===== src/rtl/vlsu_pkg.sv =====
// Shared VLSU dispatch types: request word, age snapshot tag and queue entry.
// Age tags are sized so that in-flight plus queued ops can never alias modulo 2^CntW.
package vlsu_pkg;

  localparam int DefLdQueueDepth = 4;
  localparam int DefStQueueDepth = 4;
  localparam int DefMaxLdOut     = 2;
  localparam int DefMaxStOut     = 2;
  localparam int CntW = $clog2(DefLdQueueDepth + DefStQueueDepth + DefMaxLdOut + DefMaxStOut) + 1;

  typedef struct packed {
    logic        isLoad;
    logic [7:0]  id;
    logic [31:0] addr;
  } vlsu_req_t;

  typedef logic [CntW-1:0] age_tag_t;

  typedef struct packed {
    vlsu_req_t req;
    age_tag_t  tag;
  } dispatch_entry_t;

endpackage


===== src/rtl/vlsu_dispatch_queue.sv =====
// Generic FIFO, head served from registers (no flow-through): push to data_o valid is 1 cycle.
// Push while full and pop while empty are ignored; the caller gates them with full_o/empty_o.
module vlsu_dispatch_queue #(
  parameter type T     = logic,
  parameter int  DEPTH = 4
) (
  input  logic clk_i,
  input  logic rst_i,
  input  logic push_i,
  input  T     data_i,
  input  logic pop_i,
  output T     data_o,
  output logic full_o,
  output logic empty_o
);

  localparam int AW = $clog2(DEPTH);

  T           mem_q [DEPTH];
  logic [AW:0] wr_ptr_q, wr_ptr_d;
  logic [AW:0] rd_ptr_q, rd_ptr_d;
  logic        do_push, do_pop;

  // Extra pointer MSB distinguishes full from empty when the indices match.
  assign empty_o = (wr_ptr_q == rd_ptr_q);
  assign full_o  = (wr_ptr_q[AW] != rd_ptr_q[AW]) && (wr_ptr_q[AW-1:0] == rd_ptr_q[AW-1:0]);
  assign do_push = push_i && !full_o;
  assign do_pop  = pop_i && !empty_o;
  assign data_o  = mem_q[rd_ptr_q[AW-1:0]];

  always_comb begin
    wr_ptr_d = wr_ptr_q;
    rd_ptr_d = rd_ptr_q;
    if (do_push) wr_ptr_d = wr_ptr_q + (AW+1)'(1);
    if (do_pop)  rd_ptr_d = rd_ptr_q + (AW+1)'(1);
  end

  always_ff @(posedge clk_i) begin
    if (rst_i) begin
      wr_ptr_q <= '0;
      rd_ptr_q <= '0;
    end else begin
      wr_ptr_q <= wr_ptr_d;
      rd_ptr_q <= rd_ptr_d;
    end
  end

  always_ff @(posedge clk_i) begin
    if (do_push) mem_q[wr_ptr_q[AW-1:0]] <= data_i;
  end

endmodule


===== src/rtl/vlsu_req_dispatcher.sv =====
// VLSU request front-end: splits requests into load/store queues, orders them by age snapshots,
// caps outstanding ops per side. Enqueue to dispatch valid >= 1 cycle; per-side valid/ready backpressure.
module vlsu_req_dispatcher
  import vlsu_pkg::*;
#(
  parameter int LdQueueDepth = DefLdQueueDepth,
  parameter int StQueueDepth = DefStQueueDepth,
  parameter int MaxLdOut     = DefMaxLdOut,
  parameter int MaxStOut     = DefMaxStOut,
  localparam int LdOutW      = $clog2(MaxLdOut + 1),
  localparam int StOutW      = $clog2(MaxStOut + 1)
) (
  input  logic              clk_i,
  input  logic              rst_i,
  input  logic              req_valid_i,
  output logic              req_ready_o,
  input  vlsu_req_t         req_i,
  input  logic              core_st_pending_i,
  output logic              ld_req_valid_o,
  input  logic              ld_req_ready_i,
  output vlsu_req_t         ld_req_o,
  output logic              st_req_valid_o,
  input  logic              st_req_ready_i,
  output vlsu_req_t         st_req_o,
  input  logic              ld_done_i,
  input  logic              st_done_i,
  output logic [LdOutW-1:0] ld_outstanding_o,
  output logic [StOutW-1:0] st_outstanding_o,
  output logic              idle_o
);

  localparam logic [LdOutW-1:0] LdOutCap = LdOutW'(MaxLdOut);
  localparam logic [StOutW-1:0] StOutCap = StOutW'(MaxStOut);

  age_tag_t          ld_enq_cnt_q, ld_enq_cnt_d, st_enq_cnt_q, st_enq_cnt_d;
  age_tag_t          ld_done_cnt_q, ld_done_cnt_d, st_done_cnt_q, st_done_cnt_d;
  logic [LdOutW-1:0] ld_out_q, ld_out_d;
  logic [StOutW-1:0] st_out_q, st_out_d;

  dispatch_entry_t ldq_wdata, ldq_head, stq_wdata, stq_head;
  logic            ldq_full, ldq_empty, stq_full, stq_empty;
  logic            ld_push, st_push, ld_fire, st_fire, ld_done_ok, st_done_ok;

  assign req_ready_o = req_i.isLoad ? !ldq_full : !stq_full;
  assign ld_push     = req_valid_i && req_ready_o && req_i.isLoad;
  assign st_push     = req_valid_i && req_ready_o && !req_i.isLoad;

  // Each entry remembers how many opposite-side ops were older than it.
  assign ldq_wdata = '{req: req_i, tag: st_enq_cnt_q};
  assign stq_wdata = '{req: req_i, tag: ld_enq_cnt_q};

  vlsu_dispatch_queue #(.T(dispatch_entry_t), .DEPTH(LdQueueDepth)) u_ldq (
    .clk_i   (clk_i),
    .rst_i   (rst_i),
    .push_i  (ld_push),
    .data_i  (ldq_wdata),
    .pop_i   (ld_fire),
    .data_o  (ldq_head),
    .full_o  (ldq_full),
    .empty_o (ldq_empty)
  );

  vlsu_dispatch_queue #(.T(dispatch_entry_t), .DEPTH(StQueueDepth)) u_stq (
    .clk_i   (clk_i),
    .rst_i   (rst_i),
    .push_i  (st_push),
    .data_i  (stq_wdata),
    .pop_i   (st_fire),
    .data_o  (stq_head),
    .full_o  (stq_full),
    .empty_o (stq_empty)
  );

  assign ld_req_valid_o = !ldq_empty && (st_done_cnt_q == ldq_head.tag) && !core_st_pending_i
                          && (ld_out_q < LdOutCap);
  assign st_req_valid_o = !stq_empty && (ld_done_cnt_q == stq_head.tag) && (st_out_q < StOutCap);
  assign ld_req_o       = ldq_head.req;
  assign st_req_o       = stq_head.req;
  assign ld_fire        = ld_req_valid_o && ld_req_ready_i;
  assign st_fire        = st_req_valid_o && st_req_ready_i;

  // A done pulse with nothing in flight is dropped so age counts stay consistent.
  assign ld_done_ok = ld_done_i && (ld_out_q != '0);
  assign st_done_ok = st_done_i && (st_out_q != '0);

  always_comb begin
    ld_enq_cnt_d  = ld_enq_cnt_q + age_tag_t'(ld_push);
    st_enq_cnt_d  = st_enq_cnt_q + age_tag_t'(st_push);
    ld_done_cnt_d = ld_done_cnt_q + age_tag_t'(ld_done_ok);
    st_done_cnt_d = st_done_cnt_q + age_tag_t'(st_done_ok);
    ld_out_d      = ld_out_q;
    st_out_d      = st_out_q;
    if (ld_fire && !ld_done_ok)      ld_out_d = ld_out_q + LdOutW'(1);
    else if (!ld_fire && ld_done_ok) ld_out_d = ld_out_q - LdOutW'(1);
    if (st_fire && !st_done_ok)      st_out_d = st_out_q + StOutW'(1);
    else if (!st_fire && st_done_ok) st_out_d = st_out_q - StOutW'(1);
  end

  always_ff @(posedge clk_i) begin
    if (rst_i) begin
      ld_enq_cnt_q  <= '0;
      st_enq_cnt_q  <= '0;
      ld_done_cnt_q <= '0;
      st_done_cnt_q <= '0;
      ld_out_q      <= '0;
      st_out_q      <= '0;
    end else begin
      ld_enq_cnt_q  <= ld_enq_cnt_d;
      st_enq_cnt_q  <= st_enq_cnt_d;
      ld_done_cnt_q <= ld_done_cnt_d;
      st_done_cnt_q <= st_done_cnt_d;
      ld_out_q      <= ld_out_d;
      st_out_q      <= st_out_d;
    end
  end

  assign ld_outstanding_o = ld_out_q;
  assign st_outstanding_o = st_out_q;
  assign idle_o = ldq_empty && stq_empty && (ld_out_q == '0) && (st_out_q == '0);

  always @(posedge clk_i) begin
    if (!rst_i) begin
      assert (!(ld_done_i && ld_out_q == '0)) else $warning("ld_done_i with no load outstanding");
      assert (!(st_done_i && st_out_q == '0)) else $warning("st_done_i with no store outstanding");
      assert (ld_out_q <= LdOutCap && st_out_q <= StOutCap) else $error("outstanding count above cap");
    end
  end

endmodule


===== config.mk =====
export PLATFORM = ihp-sg13g2
export DESIGN_NAME = vlsu_req_dispatcher
export DESIGN_NICKNAME = d
export VERILOG_FILES = /design/src/rtl/vlsu_pkg.sv /design/src/rtl/vlsu_dispatch_queue.sv /design/src/rtl/vlsu_req_dispatcher.sv
export SDC_FILE = /design/constraint.sdc
export NUM_CORES = 1
export LEC_CHECK = 0
export BUFFER_PORTS_ARGS = -buffer_cell sg13g2_buf_4
export CAP_MARGIN = 40
export CORE_ASPECT_RATIO = 1.25
export CORE_MARGIN = 30
export CORE_UTILIZATION = 45
export CTS_CLUSTER_DIAMETER = 50
export DETAILED_ROUTE_END_ITERATION = 7
export PLACE_DENSITY = 0.64
export RECOVER_POWER = 100
export SYNTH_ARGS = -nofsm -noshare
export SYNTH_HDL_FRONTEND = slang
export SYNTH_HIERARCHICAL = 1
export SYNTH_SLANG_ARGS = --single-unit

===== constraint.sdc =====
create_clock -name clk_i -period 3.6 [get_ports clk_i]
set_input_delay 0.36 -clock clk_i [delete_from_list [all_inputs] [get_ports clk_i]]
set_output_delay 0.36 -clock clk_i [all_outputs]
set_load 0.01 [all_outputs]

==> flow_summary.ini, run 1 <==
[detailed_routing]
wl_metal3_um = 27640
ant_nets = 0
dr_total_vias = 10152
wl_per_cell_um = 32.29
drc = 0
metal2_length_um = 30470
drtIter0Drc = 331
drt_first_pass_iters = 4
routed-wl-metal4_um = 178
wirelength_um = 58310
vias_per_cell = 5.621

[worst_setup_path]
rr_worst_depth = 9
r2r-end = u_stq/mem_q[3][42]$_DFFE_PP_
crit_required_ns = 3.79
cp_max_fo = 8
worstSetupPathType = flip-flop to flip-flop
startpoint = u_stq/wr_ptr_q[0]$_SDFFE_PP0P_
ff2ff_setup_slack_ns = 0.81
worstSetupEndpointType = flip-flop
regToRegStartpoint = u_stq/wr_ptr_q[0]$_SDFFE_PP0P_
critical_path_arrival_ns = 2.99
cp-start-kind = flip-flop

[final_layout]
finalCoreUtilization_pct = 56.03
syn2layout_area_growth_pct = 23.08
antennaDiodeCount = 0
fill_cells = 3655
drive_gt1_share_pct = 9.136
nets = 1827

[placement]
gp_congestion = 0.5213
detailed_place_hpwl_um = 42740
port_buffers = 138

[synthesis]
yosysTopAreaCellShare_pct = 59.66
yosys-top-cells-count = 408 x dfrbpq_1, 356 x mux2_1, 92 x mux4_1
synthMuxAreaShare_pct = 30.58
syn-cell-area_um2 = 33500
avgSynthCellArea_um2 = 29.52
yosysMostFrequentCell = dfrbpq_1
synth_seq_cells = 408
synth_compound_area_share_pct = 0.8936
yosysSeqAreaShare_pct = 59.66
ys_types = 32
synth_xor_area_share_pct = 1.560
synth_comb_area_leader = multiplexers
ys.flop_type = dfrbpq_1
synth.area.top_cells = dfrbpq_1 60%, mux2_1 19%, mux4_1 10%
synth_simple_gate_area_share_pct = 3.266
yosysWarnings = 5
synth_top_area_cell = dfrbpq_1
syn_inst = 1135

[clock_network]
ctsHoldBuffers = 0
cts.sinks = 408
cts_setup_buffers = 0
clkLatencyLatePin_ns = 0.31
cts-root-buf = buf_16
cts_buffer_depth = 3
h-tree-depth = 4
cts_buffers = 75
clkTransAtPathRegs_ns = 0.02
cts_tree = built
cts_resized = 0

[hold_path]
holdCritStartpoint = ld_done_i
min_path_cells = 3
hp-class = input port to flip-flop
hold_end = ld_done_cnt_q[1]$_SDFF_PP0_

[timing]
fmax_mhz = 358.2
relSlewSlack_pct = 60.57
worst_pin_slew_ns = 0.9886
setup_violations = 0
rsz0062_at_grt = no
finalClockSkew_ns = 0.006529
finalHoldViolations = 0
drv_fanout = 1
setup_tns_ns = 0
layout_min_cycle_time_ns = 2.792
finalCritPeriodShare_pct = 77.55
slew_violations = 0

[global_route]
grtUsageTotal_pct = 6.879
overflow = 0
grt_pass1_wl_um = 87870
grt_max_degree = 17
antenna_found_initial = 1
grt_pass1_vias = 11683

[floorplan]
fp.dieW_um = 304.0
dieArea_um2 = 111000
fp.dieH_um = 365.1
pin_count = 139
num_rows = 80
design.core.area_um2 = 73590
initial_utilization_pct = 45.52
tapCellCount = 0

[power_and_ir_drop]
p_leak_nw = 2328
ir_worst_vdd_mv = 4.310
p_per_area_nw_per_um2 = 320.7

[run_status]
violations = max-fanout violations
status = finished with violations

[run]
drv_cap = 0
==> critical path, cell delays in order, from the launching register on <==
cell and delay (ns):
dfrbpq_1 0.24, xor2_1 0.17, nor3_1 0.10, nor2_1 0.17
and2_1 0.17, nand2_1 0.10, nor3_1 0.76, buf_1 0.45
buf_1 0.30, mux2_1 0.21
==> sequential cells by signal, indices dropped and copies added, names as in the netlist, 5 cells and up, named ones only <==
signal,count
u_ldq/mem_q,184
u_stq/mem_q,184
ld_done_cnt_q,5
ld_enq_cnt_q,5
st_done_cnt_q,5
st_enq_cnt_q,5
==> area by class of cell <==
| type | instances | area [um^2] | area share, % |
|---|---|---|---|
| clock buffer | 87 | 3881 | 9.412 |
| timing repair buffer | 229 | 2097 | 5.087 |
| sequential | 408 | 19990 | 48.47 |
| multi-input combinational | 638 | 12090 | 29.31 |
| inverter | 18 | 97.98 | 0.2376 |
| clock inverter | 18 | 121.6 | 0.2948 |
| tie | 408 | 2961 | 7.181 |
==> cells in the final DEF, fill, tap and decap left out, drive strengths merged, types with 11 or more instances in the layout <==
cell	synthesis	layout
nor3	14	14
buf	68	305
dlygate4sd2	0	11
mux2	370	370
mux4	92	92
o21ai	16	16
inv	18	36
dfrbpq	408	408
nand2	11	11
xor2	15	15
or3	12	12
nor2	27	27
xnor2	21	21
a21oi	17	17
tiehi	3	408
==> cells by family (layout without fill, tap and decap cells) <==
| kind of cell | Yosys count | after routing |
|---|---|---|
| other | 3 | 408 |
| flip-flops | 408 | 408 |
| multiplexers | 462 | 462 |
| XOR/XNOR | 36 | 36 |
| AND/OR/NAND/NOR | 107 | 107 |
| buffers and inverters | 86 | 352 |
| AO/OA/AOI/OAI | 33 | 33 |
==> stage by stage <==
stage               power, mW  setup slack, ns  hold slack, ns  area (um^2)  instances
floorplan               7.921            1.890          0.2986        36440       1540
global placement        8.376            1.234          0.3080        37900       1701
detailed placement      8.401            1.223          0.3093        37900       1701
CTS                     13.42            1.074          0.2053        41900       1806
global route            13.61           0.5350          0.2146        41230       1806
finish                  13.22           0.8083          0.2625        41230       1806
==> worst max path at each step <==
stage	end	slack (ns)	cells after the start
detailed placement	u_stq/mem_q[2][28]$_DFFE_PP_	1.22	8
finish	u_stq/mem_q[3][42]$_DFFE_PP_	0.81	9
global placement	u_stq/mem_q[2][28]$_DFFE_PP_	1.23	8
CTS	st_req_valid_o	1.07	6
global route	u_ldq/mem_q[2][38]$_DFFE_PP_	0.54	9
floorplan	u_stq/rd_ptr_q[2]$_SDFFE_PP0P_	1.89	9
==> per-layer routing <==
| layer | share of wire, % | vias to the layer above | track usage [%] |
|---|---|---|---|
| Metal1 | - | 5540 | - |
| Metal2 | 52 | 4569 | 15.94 |
| Metal3 | 47 | 41 | 11.95 |
| Metal4 | 0.31 | 2 | 0 |
| Metal5 | 0.024 | - | 0 |
==> power by group <==
group	internal, mW	switching (mW)
Sequential	7.02	0.229
Clock	3.47	1.54
Combinational	0.591	0.375
Total	11.1	2.14
Note: power is estimated with default switching activity, not from simulation.
==> run 2: changes to the inputs <==
--- a/config.mk
+++ b/config.mk
@@ -12,7 +12,7 @@
 export CORE_UTILIZATION = 45
 export CTS_CLUSTER_DIAMETER = 50
 export DETAILED_ROUTE_END_ITERATION = 7
-export PLACE_DENSITY = 0.64
+export PLACE_DENSITY = 0.66
 export RECOVER_POWER = 100
 export SYNTH_ARGS = -nofsm -noshare
 export SYNTH_HDL_FRONTEND = slang
==> constraint.sdc (replaced) <==
create_clock -name clk_i -period 2.5 [get_ports clk_i]
set_input_delay 0.25 -clock clk_i [delete_from_list [all_inputs] [get_ports clk_i]]
set_output_delay 0.25 -clock clk_i [all_outputs]
set_load 0.01 [all_outputs]
==> run 2 against run 1 <==
The flow still finishes with violations (max-fanout violations). Worst setup slack worse by 0.51 ns. Flip-flop and latch count unchanged. Power up 43%. Largest cell class unchanged. Critical path depth down 5. Die area unchanged. Global-route usage down 0.16 points. Largest power group unchanged. Final cell count up 0.72%. Cell area down 0.16%. Register-to-register slack worse by 0.45 ns. Core utilization down 0.089 points. Non-clock buffer count up 8. Sequential share of layout area up 0.077 points.
==> flow_summary.ini, run 2 (synthesis gave the netlist of run 1 again) <==
[run_status]
status = finished with violations
violations = max-fanout violations

[clock_network]
cts_tree = built
clkTransAtPathRegs_ns = 0.02
cts.sinks = 408
cts_resized = 0
cts_buffers = 76
clkLatencyLatePin_ns = 0.31
cts_setup_buffers = 0
cts-root-buf = buf_16
cts_buffer_depth = 3
h-tree-depth = 4
ctsHoldBuffers = 0

[floorplan]
design.core.area_um2 = 73590
tapCellCount = 0
fp.dieW_um = 304.0
num_rows = 80
pin_count = 139
fp.dieH_um = 365.1
dieArea_um2 = 111000
initial_utilization_pct = 45.52

[global_route]
antenna_found_initial = 0
overflow = 0
grtUsageTotal_pct = 6.715
grt_max_degree = 17
grt_pass1_wl_um = 86800
grt_pass1_vias = 11629

[detailed_routing]
dr_total_vias = 10184
wl_metal3_um = 26770
ant_nets = 0
wirelength_um = 56740
routed.top_layer = Metal4
drtIter0Drc = 382
routed-wl-metal4_um = 249
wl_per_cell_um = 31.19
drt_first_pass_iters = 5
vias_per_cell = 5.599
metal2_length_um = 29710
drc = 0

[timing]
finalHoldViolations = 0
layout_min_cycle_time_ns = 2.204
drv_fanout = 1
setup_violations = 0
setup_tns_ns = 0
rsz0062_at_grt = no
finalCritPeriodShare_pct = 88.17
worst_pin_slew_ns = 0.5389
slew_violations = 0
fmax_mhz = 453.7
relSlewSlack_pct = 78.51
finalClockSkew_ns = 0.006014

[hold_path]
hp-class = input port to flip-flop
hold_end = u_stq/rd_ptr_q[0]$_SDFFE_PP0P_
holdCritStartpoint = rst_i
min_path_cells = 2

[final_layout]
nets = 1836
drive_gt1_share_pct = 9.291
fill_cells = 3668
antennaDiodeCount = 0
multiInputGateArea_um2 = 12100
mostFrequentLayoutCells = 408 x dfrbpq_1, 408 x tiehi, 356 x mux2_1
regArea_um2 = 19990
syn2layout_area_growth_pct = 22.89

[worst_setup_path]
cp_max_fo = 8
worstSetupPathType = flip-flop to output port
critical_path_arrival_ns = 1.95
crit_required_ns = 2.25
ff2ff_setup_slack_ns = 0.36
cp-start-kind = flip-flop
rr_worst_depth = 9
regToRegStartpoint = u_ldq/rd_ptr_q[0]$_SDFFE_PP0P_
r2r-end = u_ldq/mem_q[3][15]$_DFFE_PP_
worstSetupEndpointType = output port

[run]
drv_cap = 0

[placement]
gp_congestion = 0.5168
port_buffers = 138
detailed_place_hpwl_um = 42760

[power_and_ir_drop]
p_per_area_nw_per_um2 = 457.8
p_leak_nw = 2326
total_power_mw = 18.85
ir_worst_vdd_mv = 6.031
[run 2: cell count changes in the layout (fill, tap and decap cells not counted), moves of 2 or more]
cell / delta
inv_4: +5
buf_1: +15
dlygate4sd2_1: -10
inv_2: -3
buf_16: -3
inv_1: +6
buf_2: +2
[run 2: critical path: stages (launching register included)]
cell	delay (ns)
dfrbpq_1	0.38
buf_1	0.29
buf_1	0.40
mux4_1	0.33
dlygate4sd2_1	0.25
[run 2: area by class of cell]
class                           count  share of cell area [%]
Tie cell                          408                   7.193
Inverter                           18                  0.2380
Sequential cell                   408                   48.55
Clock inverter                     26                  0.4539
Clock buffer                       84                   9.097
Multi-Input combinational cell    638                   29.38
Timing Repair Buffer              237                   5.086
[run 2: power by group]
part | switching, mW | internal (mW) | total [mW]
Clock | 2.18 | 4.84 | 7.02
Combinational | 0.539 | 0.841 | 1.38
Sequential | 0.333 | 10.1 | 10.4
[run 2: through the flow]
| stage | area, um^2 | setup WS (ns) | hold slack, ns | util (%) | std cells |
|---|---|---|---|---|---|
| 2_1_floorplan | 36440 | 0.7899 | 0.2986 | - | 1540 |
| 3_3_place_gp | 38000 | 0.5564 | 0.3078 | 51.64 | 1709 |
| 3_5_place_dp | 38000 | 0.5263 | 0.3093 | 51.64 | 1709 |
| 4_1_cts | 41930 | 0.2250 | 0.05608 | 56.98 | 1819 |
| 5_1_grt | 41170 | 0.1277 | 0.05801 | 55.94 | 1819 |
| 6_report | 41170 | 0.2957 | 0.1007 | 55.94 | 1819 |
[run 2: worst max-delay path by stage]
| stage | start | to | slack, ns | depth (start not counted) |
|---|---|---|---|---|
| finish | flip-flop | ld_req_o[23] | 0.30 | 4 |
| global route | u_ldq/wr_ptr_q[0]$_SDFFE_PP0P_ | u_ldq/mem_q[3][6]$_DFFE_PP_ | 0.13 | 9 |
| CTS | flip-flop | ld_req_o[5] | 0.23 | 4 |
| detailed placement | u_stq/wr_ptr_q[0]$_SDFFE_PP0P_ | u_stq/mem_q[1][38]$_DFFE_PP_ | 0.53 | 9 |
| global placement | u_stq/wr_ptr_q[0]$_SDFFE_PP0P_ | u_stq/mem_q[1][38]$_DFFE_PP_ | 0.56 | 9 |
| floorplan | flip-flop | u_stq/rd_ptr_q[2]$_SDFFE_PP0P_ | 0.79 | 9 |
[run 2: metal layers]
layer / vias to the layer above / global-route usage [%]
Metal1: 5565 / -
Metal2: 4589 / 15.72
Metal3: 30 / 11.54
Metal4: 0 / 0
Metal5: - / 0
